File: src/rtl/alu_pkg.sv
// Shared ALU definitions: opcodes, flag bit positions
// and the issuer state encoding.
package alu_pkg;

  typedef enum logic [3:0] {
    OP_MOV = 4'd0,
    OP_CMP = 4'd1,
    OP_ADD = 4'd2,
    OP_SUB = 4'd3,
    OP_MUL = 4'd4,
    OP_DIV = 4'd5,
    OP_XOR = 4'd6,
    OP_AND = 4'd7,
    OP_NOT = 4'd8,
    OP_SHL = 4'd9,
    OP_SHR = 4'd10
  } op_e;

  localparam op_e OP_LAST = OP_SHR;

  localparam int FLG_N = 3;
  localparam int FLG_Z = 2;
  localparam int FLG_C = 1;
  localparam int FLG_V = 0;

  typedef enum logic [1:0] {
    S_IDLE  = 2'd0,
    S_ISSUE = 2'd1,
    S_RESP  = 2'd2
  } state_e;

endpackage

File: src/rtl/alu_issuer_rf.sv
// Operand register file: two async read ports,
// one sync write port, sync clear on rst.
module alu_issuer_rf #(
  parameter  int N    = 4,
  parameter  int REGS = 4,
  localparam int AW   = $clog2(REGS)
) (
  input  logic          clk,
  input  logic          rst,
  input  logic [AW-1:0] ra_addr,
  input  logic [AW-1:0] rb_addr,
  output logic [N-1:0]  ra_data,
  output logic [N-1:0]  rb_data,
  input  logic          we,
  input  logic [AW-1:0] wa,
  input  logic [N-1:0]  wd
);

  logic [N-1:0] regs [REGS];

  assign ra_data = regs[ra_addr];
  assign rb_data = regs[rb_addr];

  // Clear on reset, otherwise single-port write.
  always_ff @(posedge clk) begin
    if (rst) begin
      for (int i = 0; i < REGS; i++) regs[i] <= '0;
    end else if (we) begin
      regs[wa] <= wd;
    end
  end

endmodule

File: src/rtl/alu_issuer.sv
// Issues one command at a time to a combinational ALU,
// waits SETTLE cycles, captures and returns the result.
module alu_issuer
  import alu_pkg::*;
#(
  parameter  int N      = 4,
  parameter  int REGS   = 4,
  parameter  int SETTLE = 1,
  localparam int AW     = $clog2(REGS)
) (
  input  logic          clk,
  input  logic          rst,
  input  logic          cmd_valid,
  output logic          cmd_ready,
  input  logic [3:0]    cmd_op,
  input  logic [AW-1:0] cmd_rd,
  input  logic [AW-1:0] cmd_ra,
  input  logic [AW-1:0] cmd_rb,
  input  logic          cmd_use_imm,
  input  logic [N-1:0]  cmd_imm,
  output logic [N-1:0]  alu_a,
  output logic [N-1:0]  alu_b,
  output logic [3:0]    alu_select,
  input  logic [N-1:0]  alu_result,
  input  logic [3:0]    alu_flags,
  output logic          rsp_valid,
  input  logic          rsp_ready,
  output logic [N-1:0]  rsp_result,
  output logic [3:0]    rsp_flags,
  output logic          rsp_err,
  output logic          busy
);

  localparam int CW = (SETTLE > 1) ? $clog2(SETTLE) : 1;
  localparam logic [CW-1:0] CNT_LOAD = CW'(SETTLE - 1);

  state_e        state, state_nxt;
  logic [CW-1:0] cnt;
  logic [3:0]    op_q;
  logic [AW-1:0] rd_q;
  logic [N-1:0]  a_q, b_q;
  logic [N-1:0]  ra_data, rb_data;
  logic          accept, illegal, done, we;

  assign illegal = cmd_op > OP_LAST;
  assign accept  = cmd_valid && cmd_ready;
  assign done    = (state == S_ISSUE) && (cnt == '0);

  assign alu_a      = a_q;
  assign alu_b      = b_q;
  assign alu_select = op_q;

  alu_issuer_rf #(
    .N    (N),
    .REGS (REGS)
  ) u_rf (
    .clk     (clk),
    .rst     (rst),
    .ra_addr (cmd_ra),
    .rb_addr (cmd_rb),
    .ra_data (ra_data),
    .rb_data (rb_data),
    .we      (we),
    .wa      (rd_q),
    .wd      (alu_result)
  );

  // State register.
  always_ff @(posedge clk) begin
    if (rst) state <= S_IDLE;
    else     state <= state_nxt;
  end

  // Next-state: illegal ops bypass ISSUE.
  always_comb begin
    state_nxt = state;
    unique case (state)
      S_IDLE:
        if (accept) state_nxt = illegal ? S_RESP : S_ISSUE;
      S_ISSUE:
        if (cnt == '0) state_nxt = S_RESP;
      S_RESP:
        if (rsp_ready) state_nxt = S_IDLE;
      default:
        state_nxt = S_IDLE;
    endcase
  end

  // Handshake outputs and write-back enable.
  always_comb begin
    cmd_ready = (state == S_IDLE);
    rsp_valid = (state == S_RESP);
    busy      = (state != S_IDLE);
    we        = done && (op_q != OP_CMP);
  end

  // Operand latches, settle counter, response capture.
  always_ff @(posedge clk) begin
    if (rst) begin
      op_q       <= OP_MOV;
      rd_q       <= '0;
      a_q        <= '0;
      b_q        <= '0;
      cnt        <= '0;
      rsp_result <= '0;
      rsp_flags  <= '0;
      rsp_err    <= 1'b0;
    end else begin
      if (accept) begin
        rd_q <= cmd_rd;
        cnt  <= CNT_LOAD;
        if (illegal) begin
          rsp_result <= '0;
          rsp_flags  <= '0;
          rsp_err    <= 1'b1;
        end else begin
          op_q <= cmd_op;
          a_q  <= ra_data;
          b_q  <= cmd_use_imm ? cmd_imm : rb_data;
        end
      end
      if (state == S_ISSUE) begin
        if (cnt != '0) begin
          cnt <= cnt - 1'b1;
        end else begin
          rsp_result <= alu_result;
          rsp_flags  <= alu_flags;
          rsp_err    <= 1'b0;
        end
      end
    end
  end

endmodule

File: config.mk
export PLATFORM = asap7
export DESIGN_NAME = alu_issuer
export DESIGN_NICKNAME = d
export VERILOG_FILES = /design/src/rtl/alu_pkg.sv /design/src/rtl/alu_issuer_rf.sv /design/src/rtl/alu_issuer.sv
export SDC_FILE = /design/constraint.sdc
export NUM_CORES = 1
export LEC_CHECK = 0
export BUFFER_PORTS_ARGS = -buffer_cell BUFx2_ASAP7_75t_R
export CAP_MARGIN = 20
export CORE_ASPECT_RATIO = 1.25
export CORE_MARGIN = 0.75
export CORE_UTILIZATION = 35
export CORNER = BC
export DETAILED_ROUTE_END_ITERATION = 10
export PLACE_DENSITY_LB_ADDON = 0.12
export SYNTH_ARGS = -nofsm -noshare
export SYNTH_HDL_FRONTEND = slang
export SYNTH_HIERARCHICAL = 1
export SYNTH_MINIMUM_KEEP_SIZE = 0
export SYNTH_SLANG_ARGS = --single-unit
File: constraint.sdc
# times in ps, capacitances in fF
create_clock -name clk -period 270 [get_ports clk]
set_clock_uncertainty 5 [all_clocks]
set_input_delay 13.5 -clock clk [delete_from_list [all_inputs] [get_ports clk]]
set_output_delay 13.5 -clock clk [all_outputs]
set_load 1 [all_outputs]
==> results.json, run 1 <==
{
  "outcome": "completed",
  "place_hpwl_um": 501,
  "ys_seq_area_share_pct": 36.6,
  "final_layout_size_suffix_gt1_share_pct": 42.2,
  "h-tree-depth": 2,
  "place.gp.congestion": 0.558,
  "min_from": "rst",
  "worstSetupEndpoint": "u_rf/regs[2][3]",
  "setup_slack_ps": 71.4,
  "cp_cell_sequence": "INVx1 -> OR4x1 -> AND4x1 -> NAND2x2 -> NOR2x1 -> OAI21x1",
  "critical_path.slowest_cell": "DFFHQNx1",
  "row_count": 40,
  "clk_latency_ps": 43,
  "finalPower_mw": 0.578,
  "p_leak_nw": 24.8,
  "cp-end-kind": "flip-flop",
  "ios": 51,
  "cts-root-buf": "BUFx4",
  "vias": 2554,
  "cts_tree": "done",
  "drt_iter0_drc": 56,
  "core_um2": 93.9,
  "hp-class": "input port to flip-flop",
  "grt_pass1_wl_um": 1070,
  "relSlewSlack_pct": 75.1,
  "die_h_um": 12.4,
  "portBuffers": 50,
  "num_antenna_cells": 0,
  "final_cell_area_um2": 41.9,
  "rsz0062_at_grt": "no",
  "cp_max_fo": 9,
  "die-width_um": 10.3,
  "clk_path_buf_depth": 2,
  "dieArea_um2": 128,
  "first_pass_iters": 4,
  "final.period_utilization_pct": 73.6,
  "synth_seq_cells": 42,
  "vias_per_cell": 5.97,
  "grt_overflow": 0,
  "r2r_slack_ps": 71,
  "slowest_delay_ps": 43,
  "worst_slew_pin_slew_ps": 79.8,
  "initial_utilization_pct": 35.7,
  "r2r_start": "alu_select[1]",
  "cp-start-kind": "flip-flop",
  "setup_viol": 0,
  "clkTransAtPathRegs_ps": 19,
  "p_per_area_nw_per_um2": 13800,
  "cts_sinks": 42,
  "crit_path_start": "alu_select[1]",
  "cts-buffers-inserted": 5,
  "grtUsageTotal_pct": 6.65,
  "yosys.cell_types.count": 34,
  "ant_nets": 0,
  "place_area_um2": 37.7,
  "critical_path_class": "flip-flop to flip-flop",
  "ys_warn_count": 33,
  "rr_worst_depth": 6,
  "min_period_ps": 199,
  "wire_per_inst_um": 1.55,
  "drc": 0,
  "hold_violations": 0,
  "routed_wl_um": 663,
  "grt_max_degree": 25,
  "syn_avg_cell_area_um2": 0.127,
  "syn_inst": 264,
  "crit_required_ps": 297,
  "setup-tns-final_ps": 0,
  "arrival_ps": 225,
  "drv_slew": 0,
  "synth.net_count": 291,
  "ir_drop_uv": 4640,
  "area.growth.synth_to_final_pct": 25.0,
  "dp_slack_ps": 73.9,
  "fin_nets": 374,
  "grt_pass1_vias": 2462,
  "syn-cell-area_um2": 33.5,
  "timing.rr.end": "u_rf/regs[2][3]",
  "whs_path_depth": 3,
  "cap_violations": 0,
  "max_freq_mhz": 5030
}
[worst min-delay path by stage]
stage                                to  slack, ps
after floorplan                alu_a[3]          5
after global placement     rsp_flags[0]         22
after detailed placement   rsp_flags[0]         23
after CTS                 rsp_result[1]          2
after global routing      rsp_result[0]          1
final                          state[0]          2
[cells in the mapped netlist]
cell,n,area (µm²)
AO32x1,9,1.05
AOI221x1,10,2.04
DFFHQNx1,42,12.2
OA21x2,1,0.102
OR4x1,9,0.919
BUFx6f,8,1.17
AND2x2,4,0.350
OA211x2,14,1.63
BUFx4f,1,0.117
NAND3x1,1,0.160
AND5x1,4,0.467
NAND3x2,1,0.292
OAI21x1,9,1.05
AO21x1,11,0.962
OR2x2,8,0.700
OR3x4,1,0.131
AOI211x1,1,0.175
OR5x1,4,0.467
AOI21x1,1,0.117
AND3x1,5,0.437
INVx2,1,0.0583
BUFx2,4,0.292
INVx1,50,2.19
OA31x2,1,0.219
NOR2x1,20,1.75
OR3x1,5,0.437
NAND2x2,1,0.146
OR2x4,2,0.233
NAND2x1,18,1.57
BUFx3,1,0.0875
AND4x1,2,0.204
BUFx12f,1,0.262
AO33x2,1,0.146
AO21x2,13,1.33
[final cells by class]
cell class                 count  area, µm²
multi-input combinational    156       17.1
tap                           80       2.33
timing repair buffer          91       6.66
inverter                      51       2.25
clock buffer                   8       1.30
fill                         537       52.0
sequential                    42       12.2
[power by group]
part	leakage [nW]	internal, mW	switching [mW]
clock network	1.15	0.127	0.0808
registers	6.87	0.251	0.00799
logic	16.7	0.0526	0.0589
total	24.8	0.431	0.148
[through the flow]
step / utilization, % / hold slack [ps] / std cells
CTS: 44.6 / 1.63 / 428
detailed placement: 40.2 / 22.7 / 381
floorplan: - / 5.18 / 264
global placement: 40.2 / 22.5 / 381
finish: 44.6 / 2.08 / 428
global route: 44.6 / 1.43 / 428
[sequential cells by signal, summed over array words and instances, names as in the netlist]
register	count
alu_a	4
alu_b	4
alu_select	4
cnt	1
rd_q	2
rsp_err	1
rsp_flags	4
rsp_result	4
state	2
u_rf/regs	16
[critical path, delay by kind of cell, from the launching register on]
family	cells	cell delay, ps
AOI/OAI and AO/OA	1	16
buffers and inverters	1	10
DFF	1	43
and+or+nand+nor	4	110
[metal layers]
metal	GRT usage, %	vias up	routed length [µm]
M2	13.5	1321	256
M7	0	-	0
M3	14.0	110	329
M6	0	0	0
M4	2.02	46	41
M5	2.76	0	35
M1	-	1077	-
[cells in the final DEF (no fill, tap or decap), types with 5 or more instances in the layout]
cell / instances
OAI21x1: 9
NOR2x1: 20
AOI221x1: 10
AO21x2: 13
BUFx2: 89
DFFHQNx1: 42
OR4x1: 9
OA211x2: 14
OR3x1: 5
AO21x1: 11
AO32x1: 9
AND3x1: 5
NAND2x1: 18
INVx1: 50
BUFx4: 5
OR2x2: 8
[timing repair]
action	in CTS	in global routing
hold buffers	39	0
gates resized for setup	0	0
setup buffers	0	0
hold endpoints to repair	35	0
setup endpoints to repair	0	0
[logic make-up (layout without fill, tap and decap cells)]
logic type,after synthesis,count (layout),synth area share [%]
AO/OA/AOI/OAI,71,71,26.3
buffers and inverters,66,150,12.4
flip-flops,42,42,36.6
AND/OR/NAND/NOR,85,85,24.7
Note: power is estimated with default switching activity, not from simulation.
==> run 2: changes to the inputs <==
--- a/config.mk
+++ b/config.mk
@@ -5,6 +5,7 @@
 export SDC_FILE = /design/constraint.sdc
 export NUM_CORES = 1
 export LEC_CHECK = 0
+export ABC_AREA = 1
 export BUFFER_PORTS_ARGS = -buffer_cell BUFx2_ASAP7_75t_R
 export CAP_MARGIN = 20
 export CORE_ASPECT_RATIO = 1.25
==> constraint.sdc (replaced) <==
# times in ps, capacitances in fF
create_clock -name clk -period 185 [get_ports clk]
set_clock_uncertainty 5 [all_clocks]
set_input_delay 9.25 -clock clk [delete_from_list [all_inputs] [get_ports clk]]
set_output_delay 9.25 -clock clk [all_outputs]
set_load 1 [all_outputs]
==> results.json, run 2 <==
{
  "initial_utilization_pct": 35.5,
  "area.growth.synth_to_final_pct": 28.8,
  "final_cell_mix": "BUFx2 (93), INVx1 (41), DFFHQNx1 (41)",
  "synth_most_common_cell": "DFFHQNx1",
  "worstSetupEndpoint": "u_rf/regs[2][0]",
  "dieArea_um2": 133,
  "core_um2": 99.2,
  "outcome": "completed",
  "arrival_ps": 204,
  "num_antenna_cells": 0,
  "p_sw_share_pct": 30.1,
  "fin_nets": 402,
  "final_layout_size_suffix_gt1_share_pct": 49.7,
  "first_pass_iters": 2,
  "p_leak_nw": 26.4,
  "place_hpwl_um": 496,
  "syn_inst": 273,
  "vias": 2429,
  "setup_viol": 0,
  "p_int_mw": 0.573,
  "slowest_delay_ps": 40,
  "hp-class": "input port to flip-flop",
  "async_flop_share_pct": 0,
  "cts_tree": "done",
  "synth_flop_cell": "DFFHQNx1",
  "yosys-top-cells-count": "DFFHQNx1 (42), INVx1 (41), OA21x2 (37), OAI21x1 (37), NOR2x1 (19)",
  "drv_slew": 0,
  "p_clk_share_pct": 24.6,
  "cap_violations": 0,
  "cts-root-buf": "BUFx4",
  "wire_per_inst_um": 1.36,
  "cts_sinks": 42,
  "die-width_um": 10.5,
  "ys_seq_area_share_pct": 34.8,
  "ant_nets": 0,
  "routed_wl_um": 624,
  "r2r_slack_ps": 9,
  "crit_path_start": "alu_select[0]",
  "cp-start-kind": "flip-flop",
  "final.period_utilization_pct": 95.3,
  "syn-cell-area_um2": 35.2,
  "cp_max_fo": 5,
  "place.gp.congestion": 0.537,
  "die_h_um": 12.7,
  "clkTransAtPathRegs_ps": 19,
  "grt_overflow": 0,
  "p_per_area_nw_per_um2": 18100,
  "holdWs_ps": 1.36,
  "critical_path.slowest_cell": "DFFHQNx1",
  "synth_seq_cells": 42,
  "rsz0062_at_grt": "no",
  "final_common_cell": "BUFx2",
  "grt_max_degree": 25,
  "h-tree-depth": 2,
  "ios": 51,
  "worst_slew_pin_slew_ps": 65.9,
  "cp_cell_sequence": "INVx1 -> AND4x1 -> NOR2x2 -> AND2x4 -> BUFx3 -> AO21x2 -> OAI21x1",
  "ys_warn_count": 33,
  "finalPower_mw": 0.820,
  "grtUsageTotal_pct": 6.33,
  "vias_per_cell": 5.30,
  "drt_iter0_drc": 47,
  "timing.rr.end": "u_rf/regs[2][0]",
  "seq_power_share_pct": 46.5,
  "clk_path_buf_depth": 2,
  "drc": 0,
  "yosys.cell_types.count": 24,
  "hold_violations": 0,
  "comb_power_share_pct": 28.9,
  "grt_pass1_vias": 2583,
  "switchingPower_mw": 0.247,
  "row_count": 41,
  "clk_latency_ps": 42,
  "relSlewSlack_pct": 79.4,
  "critical_path_class": "flip-flop to flip-flop",
  "crit_required_ps": 213,
  "synth_top_cell_area_share_pct": 34.8,
  "grt_pass1_wl_um": 1100,
  "largest-register": "u_rf/regs",
  "synth.net_count": 300,
  "synth.area.top_cells": "DFFHQNx1 (35%), OAI21x1 (12%), OA21x2 (11%), NAND3x1 (5.9%), INVx1 (5.1%)",
  "r2r_start": "alu_select[0]",
  "syn_avg_cell_area_um2": 0.129,
  "min_period_ps": 176,
  "ir_drop_uv": 5000,
  "rr_worst_depth": 7,
  "cp-end-kind": "flip-flop",
  "yosys.area.top_type": "DFFHQNx1",
  "portBuffers": 50,
  "cts-buffers-inserted": 5,
  "largest_register_ffs": 16,
  "max_freq_mhz": 5670
}
## run 2: changes by cell type after synthesis, moves of 10 or more
cell	change
AND2x2	+12
AO21x2	-13
AOI21x1	+12
OA211x2	-13
AOI221x1	-10
NAND3x1	+12
OA21x2	+36
OAI21x1	+28
## run 2: what timing repair did
item | CTS | global route
hold buffers | 42 | 0
endpoints found under the hold margin | 33 | 0
setup buffers | 0 | 0
gates resized for setup | 0 | 0
## run 2: routing by layer
layer	GRT usage [%]	up-vias	wire length, µm
M6	0	0	0
M3	13.4	70	312
M4	2.03	34	30
M5	2.36	0	25
M2	13.0	1238	255
M1	-	1087	-
M7	0	-	0
## run 2: per-stage QoR
step	TNS, ps	worst slack (ps)	std cells	area (µm²)	util, %
finish	0	8.75	458	45.4	45.7
global placement	0	9.31	408	41.6	41.9
detailed placement	0	8.31	408	41.6	41.9
floorplan	-363	-33.7	273	35.5	-
CTS	0	7.50	458	45.4	45.7
global route	0	0.365	458	45.4	45.7
## run 2: power groups by stage
stage,registers [mW],logic [mW],clock network (mW)
after global routing,0.382,0.250,0.219
after CTS,0.381,0.240,0.209
after floorplan,0.394,0.169,0
after global placement,0.394,0.218,0
after detailed placement,0.394,0.218,0
final,0.381,0.237,0.201
## run 2: cell families (layout without fill, tap and decap cells)
| kind of cell | count (synthesis) | after routing | share of synthesized area, % |
|---|---|---|---|
| AOI/OAI and AO/OA | 97 | 97 | 30.9 |
| buffers and inverters | 55 | 158 | 9.02 |
| and+or+nand+nor | 79 | 79 | 25.3 |
| DFF | 42 | 42 | 34.8 |
## run 2: worst min path at each step
stage                     slack, ps  depth (start not counted)    startpoint       endpoint
after floorplan                   7                          2     cmd_op[0]  alu_select[0]
after global placement           20                          3  alu_flags[1]   rsp_flags[1]
after detailed placement         20                          3  alu_flags[1]   rsp_flags[1]
after CTS                      0.04                          5     cmd_op[0]  alu_select[0]
after global routing            0.6                          5    cmd_imm[3]       alu_b[3]
final                             1                          5    cmd_imm[3]       alu_b[3]
## run 2: area by class of cell
type | instances | area [µm²]
timing repair buffer | 106 | 8.05
multi-input combinational | 176 | 19.9
tap | 82 | 2.39
inverter | 44 | 2.03
sequential | 42 | 12.3
clock buffer | 7 | 0.700
fill | 585 | 53.8
clock inverter | 1 | 0.0729
## run 2: critical path, delay by kind of cell (launching register included)
| kind | cells | cell delay [ps] |
|---|---|---|
| AOI/OAI and AO/OA | 2 | 36 |
| buffers and inverters | 2 | 28 |
| DFF | 1 | 40 |
| and+or+nand+nor | 3 | 56 |
==> run 3: changes to the inputs <==
--- a/config.mk
+++ b/config.mk
@@ -13,7 +13,8 @@
 export CORE_UTILIZATION = 35
 export CORNER = BC
 export DETAILED_ROUTE_END_ITERATION = 10
-export PLACE_DENSITY_LB_ADDON = 0.12
+export PLACE_DENSITY_LB_ADDON = 0.3
+export REMOVE_ABC_BUFFERS = 1
 export SYNTH_ARGS = -nofsm -noshare
 export SYNTH_HDL_FRONTEND = slang
 export SYNTH_HIERARCHICAL = 1
==> results.json, run 3 (same netlist as run 2, synthesis figures left out) <==
{
  "cts-resized-gates": 0,
  "largest_register_ffs": 16,
  "clk_path_buf_depth": 2,
  "drv_slew": 0,
  "first_pass_iters": 2,
  "cp_max_fo": 8,
  "hold_violations": 0,
  "grt_pass1_vias": 2574,
  "worst_slew_pin_slew_ps": 64.8,
  "cts_sinks": 42,
  "cts_tree": "done",
  "clk_latency_ps": 42,
  "num_antenna_cells": 0,
  "cp-end-kind": "flip-flop",
  "final.period_utilization_pct": 95.6,
  "row_count": 41,
  "clkTransAtPathRegs_ps": 18,
  "critical_path_class": "flip-flop to flip-flop",
  "min_to": "alu_b[0]",
  "cts-buffers-inserted": 5,
  "grt_overflow": 0,
  "timing.rr.end": "u_rf/regs[3][2]",
  "finalPower_mw": 0.852,
  "vias_per_cell": 5.42,
  "core_um2": 99.2,
  "place_hpwl_um": 478,
  "fillCellCount": 544,
  "wire_per_inst_um": 1.36,
  "final_layout_size_suffix_gt1_share_pct": 49.3,
  "rsz0062_at_grt": "no",
  "arrival_ps": 203,
  "hp-class": "input port to flip-flop",
  "critical_path.slowest_cell": "DFFHQNx1",
  "slowest_delay_ps": 43,
  "portBuffers": 50,
  "area.growth.synth_to_final_pct": 29.5,
  "r2r_start": "state[0]",
  "rr_worst_depth": 8,
  "critPathTopFamily": "simple AND/OR/NAND/NOR gates",
  "p_per_area_nw_per_um2": 18700,
  "vias": 2500,
  "die-width_um": 10.5,
  "final_common_cell": "BUFx2",
  "ios": 51,
  "cp_cell_sequence": "INVx2 -> AND3x4 -> INVx3 -> NOR2x1 -> AND2x4 -> AOI21x1 -> NAND2x1 -> OAI21x1",
  "cts-root-buf": "BUFx4",
  "min_period_ps": 177,
  "min_from": "cmd_imm[0]",
  "post-route-util_pct": 46.0,
  "routed_wl_um": 625,
  "r2r_slack_ps": 8,
  "h-tree-depth": 2,
  "drc": 0,
  "drt_iter0_drc": 27,
  "fin_nets": 405,
  "setup_viol": 0,
  "initial_utilization_pct": 35.5,
  "max_freq_mhz": 5660,
  "cts_setup_buffers": 0,
  "die_h_um": 12.7,
  "crit_required_ps": 211,
  "grt_pass1_wl_um": 1070,
  "whs_path_depth": 5,
  "outcome": "completed",
  "grt_max_degree": 17,
  "final_cell_mix": "BUFx2 (95), DFFHQNx1 (42), INVx1 (41)",
  "grtUsageTotal_pct": 6.06,
  "cap_violations": 0,
  "dieArea_um2": 133,
  "place.gp.congestion": 0.542,
  "ant_nets": 0,
  "p_leak_nw": 26.5,
  "ir_drop_uv": 4030,
  "largest-register": "u_rf/regs",
  "timing.critical_path.buf_inv": 2,
  "relSlewSlack_pct": 79.7,
  "cp-start-kind": "flip-flop"
}
## run 3: cell count changes in the layout (fill, tap and decap cells not counted), sizes merged
cell / delta
BUF: +4
INV: -1
## run 3: cell type report
class                   instances  area [µm²]  area share [%]
clock buffers                   8       0.933            2.04
inverters                      44        1.98            4.34
flip-flops and latches         42        12.2            26.8
well taps                      82        2.39            5.24
repair buffers                109        8.28            18.1
multi-input cells             176        19.8            43.4
## run 3: layer usage
metal	wire length, µm	global-route usage [%]	part of all wire, %	vias to the layer above
M6	0	0	0	0
M5	17	1.77	2.7	0
M7	0	0	0	-
M2	246	12.3	39	1283
M3	317	13.2	51	98
M4	43	2.18	6.9	26
M1	-	-	-	1093
## run 3: power by group
group | switching, mW | internal [mW]
sequential | 0.0109 | 0.370
combinational | 0.121 | 0.116
clock | 0.113 | 0.121
total | 0.246 | 0.607
## run 3: how the worst max path moves through the flow
stage | from | endpoint | slack (ps) | depth (start not counted)
2_1_floorplan | state[0] | u_rf/regs[3][0] | -46 | 8
3_3_place_gp | alu_select[0] | u_rf/regs[0][0] | 9 | 7
3_5_place_dp | alu_select[0] | u_rf/regs[1][1] | 9 | 7
4_1_cts | alu_select[0] | u_rf/regs[3][2] | 7 | 7
5_1_grt | state[0] | u_rf/regs[3][2] | 0.4 | 8
6_report | state[0] | u_rf/regs[3][2] | 8 | 8
## run 3: stage by stage
| step | setup TNS (ps) | area [µm²] | instances | setup slack [ps] | hold slack (ps) |
|---|---|---|---|---|---|
| floorplan | -749 | 34.0 | 262 | -46.3 | -1.02 |
| global placement | 0 | 41.5 | 409 | 8.79 | 19.8 |
| detailed placement | 0 | 41.5 | 409 | 9.04 | 20.4 |
| CTS | 0 | 45.5 | 459 | 6.98 | 0.0528 |
| global route | 0 | 45.7 | 461 | 0.449 | 0.324 |
| finish | 0 | 45.7 | 461 | 8.18 | 1.28 |
## run 3: worst register-to-register path, stage delays in order (launching register included)
cell      delay [ps]
DFFHQNx1          43
INVx2              8
AND3x4            19
INVx3              6
NOR2x1            12
AND2x4            19
AOI21x1           31
NAND2x1           15
OAI21x1            7
## run 3: timing repair
| item | CTS | global route |
|---|---|---|
| hold endpoints to repair | 33 | 2 |
| endpoints found under the setup margin | 0 | 0 |
| hold buffers | 42 | 2 |
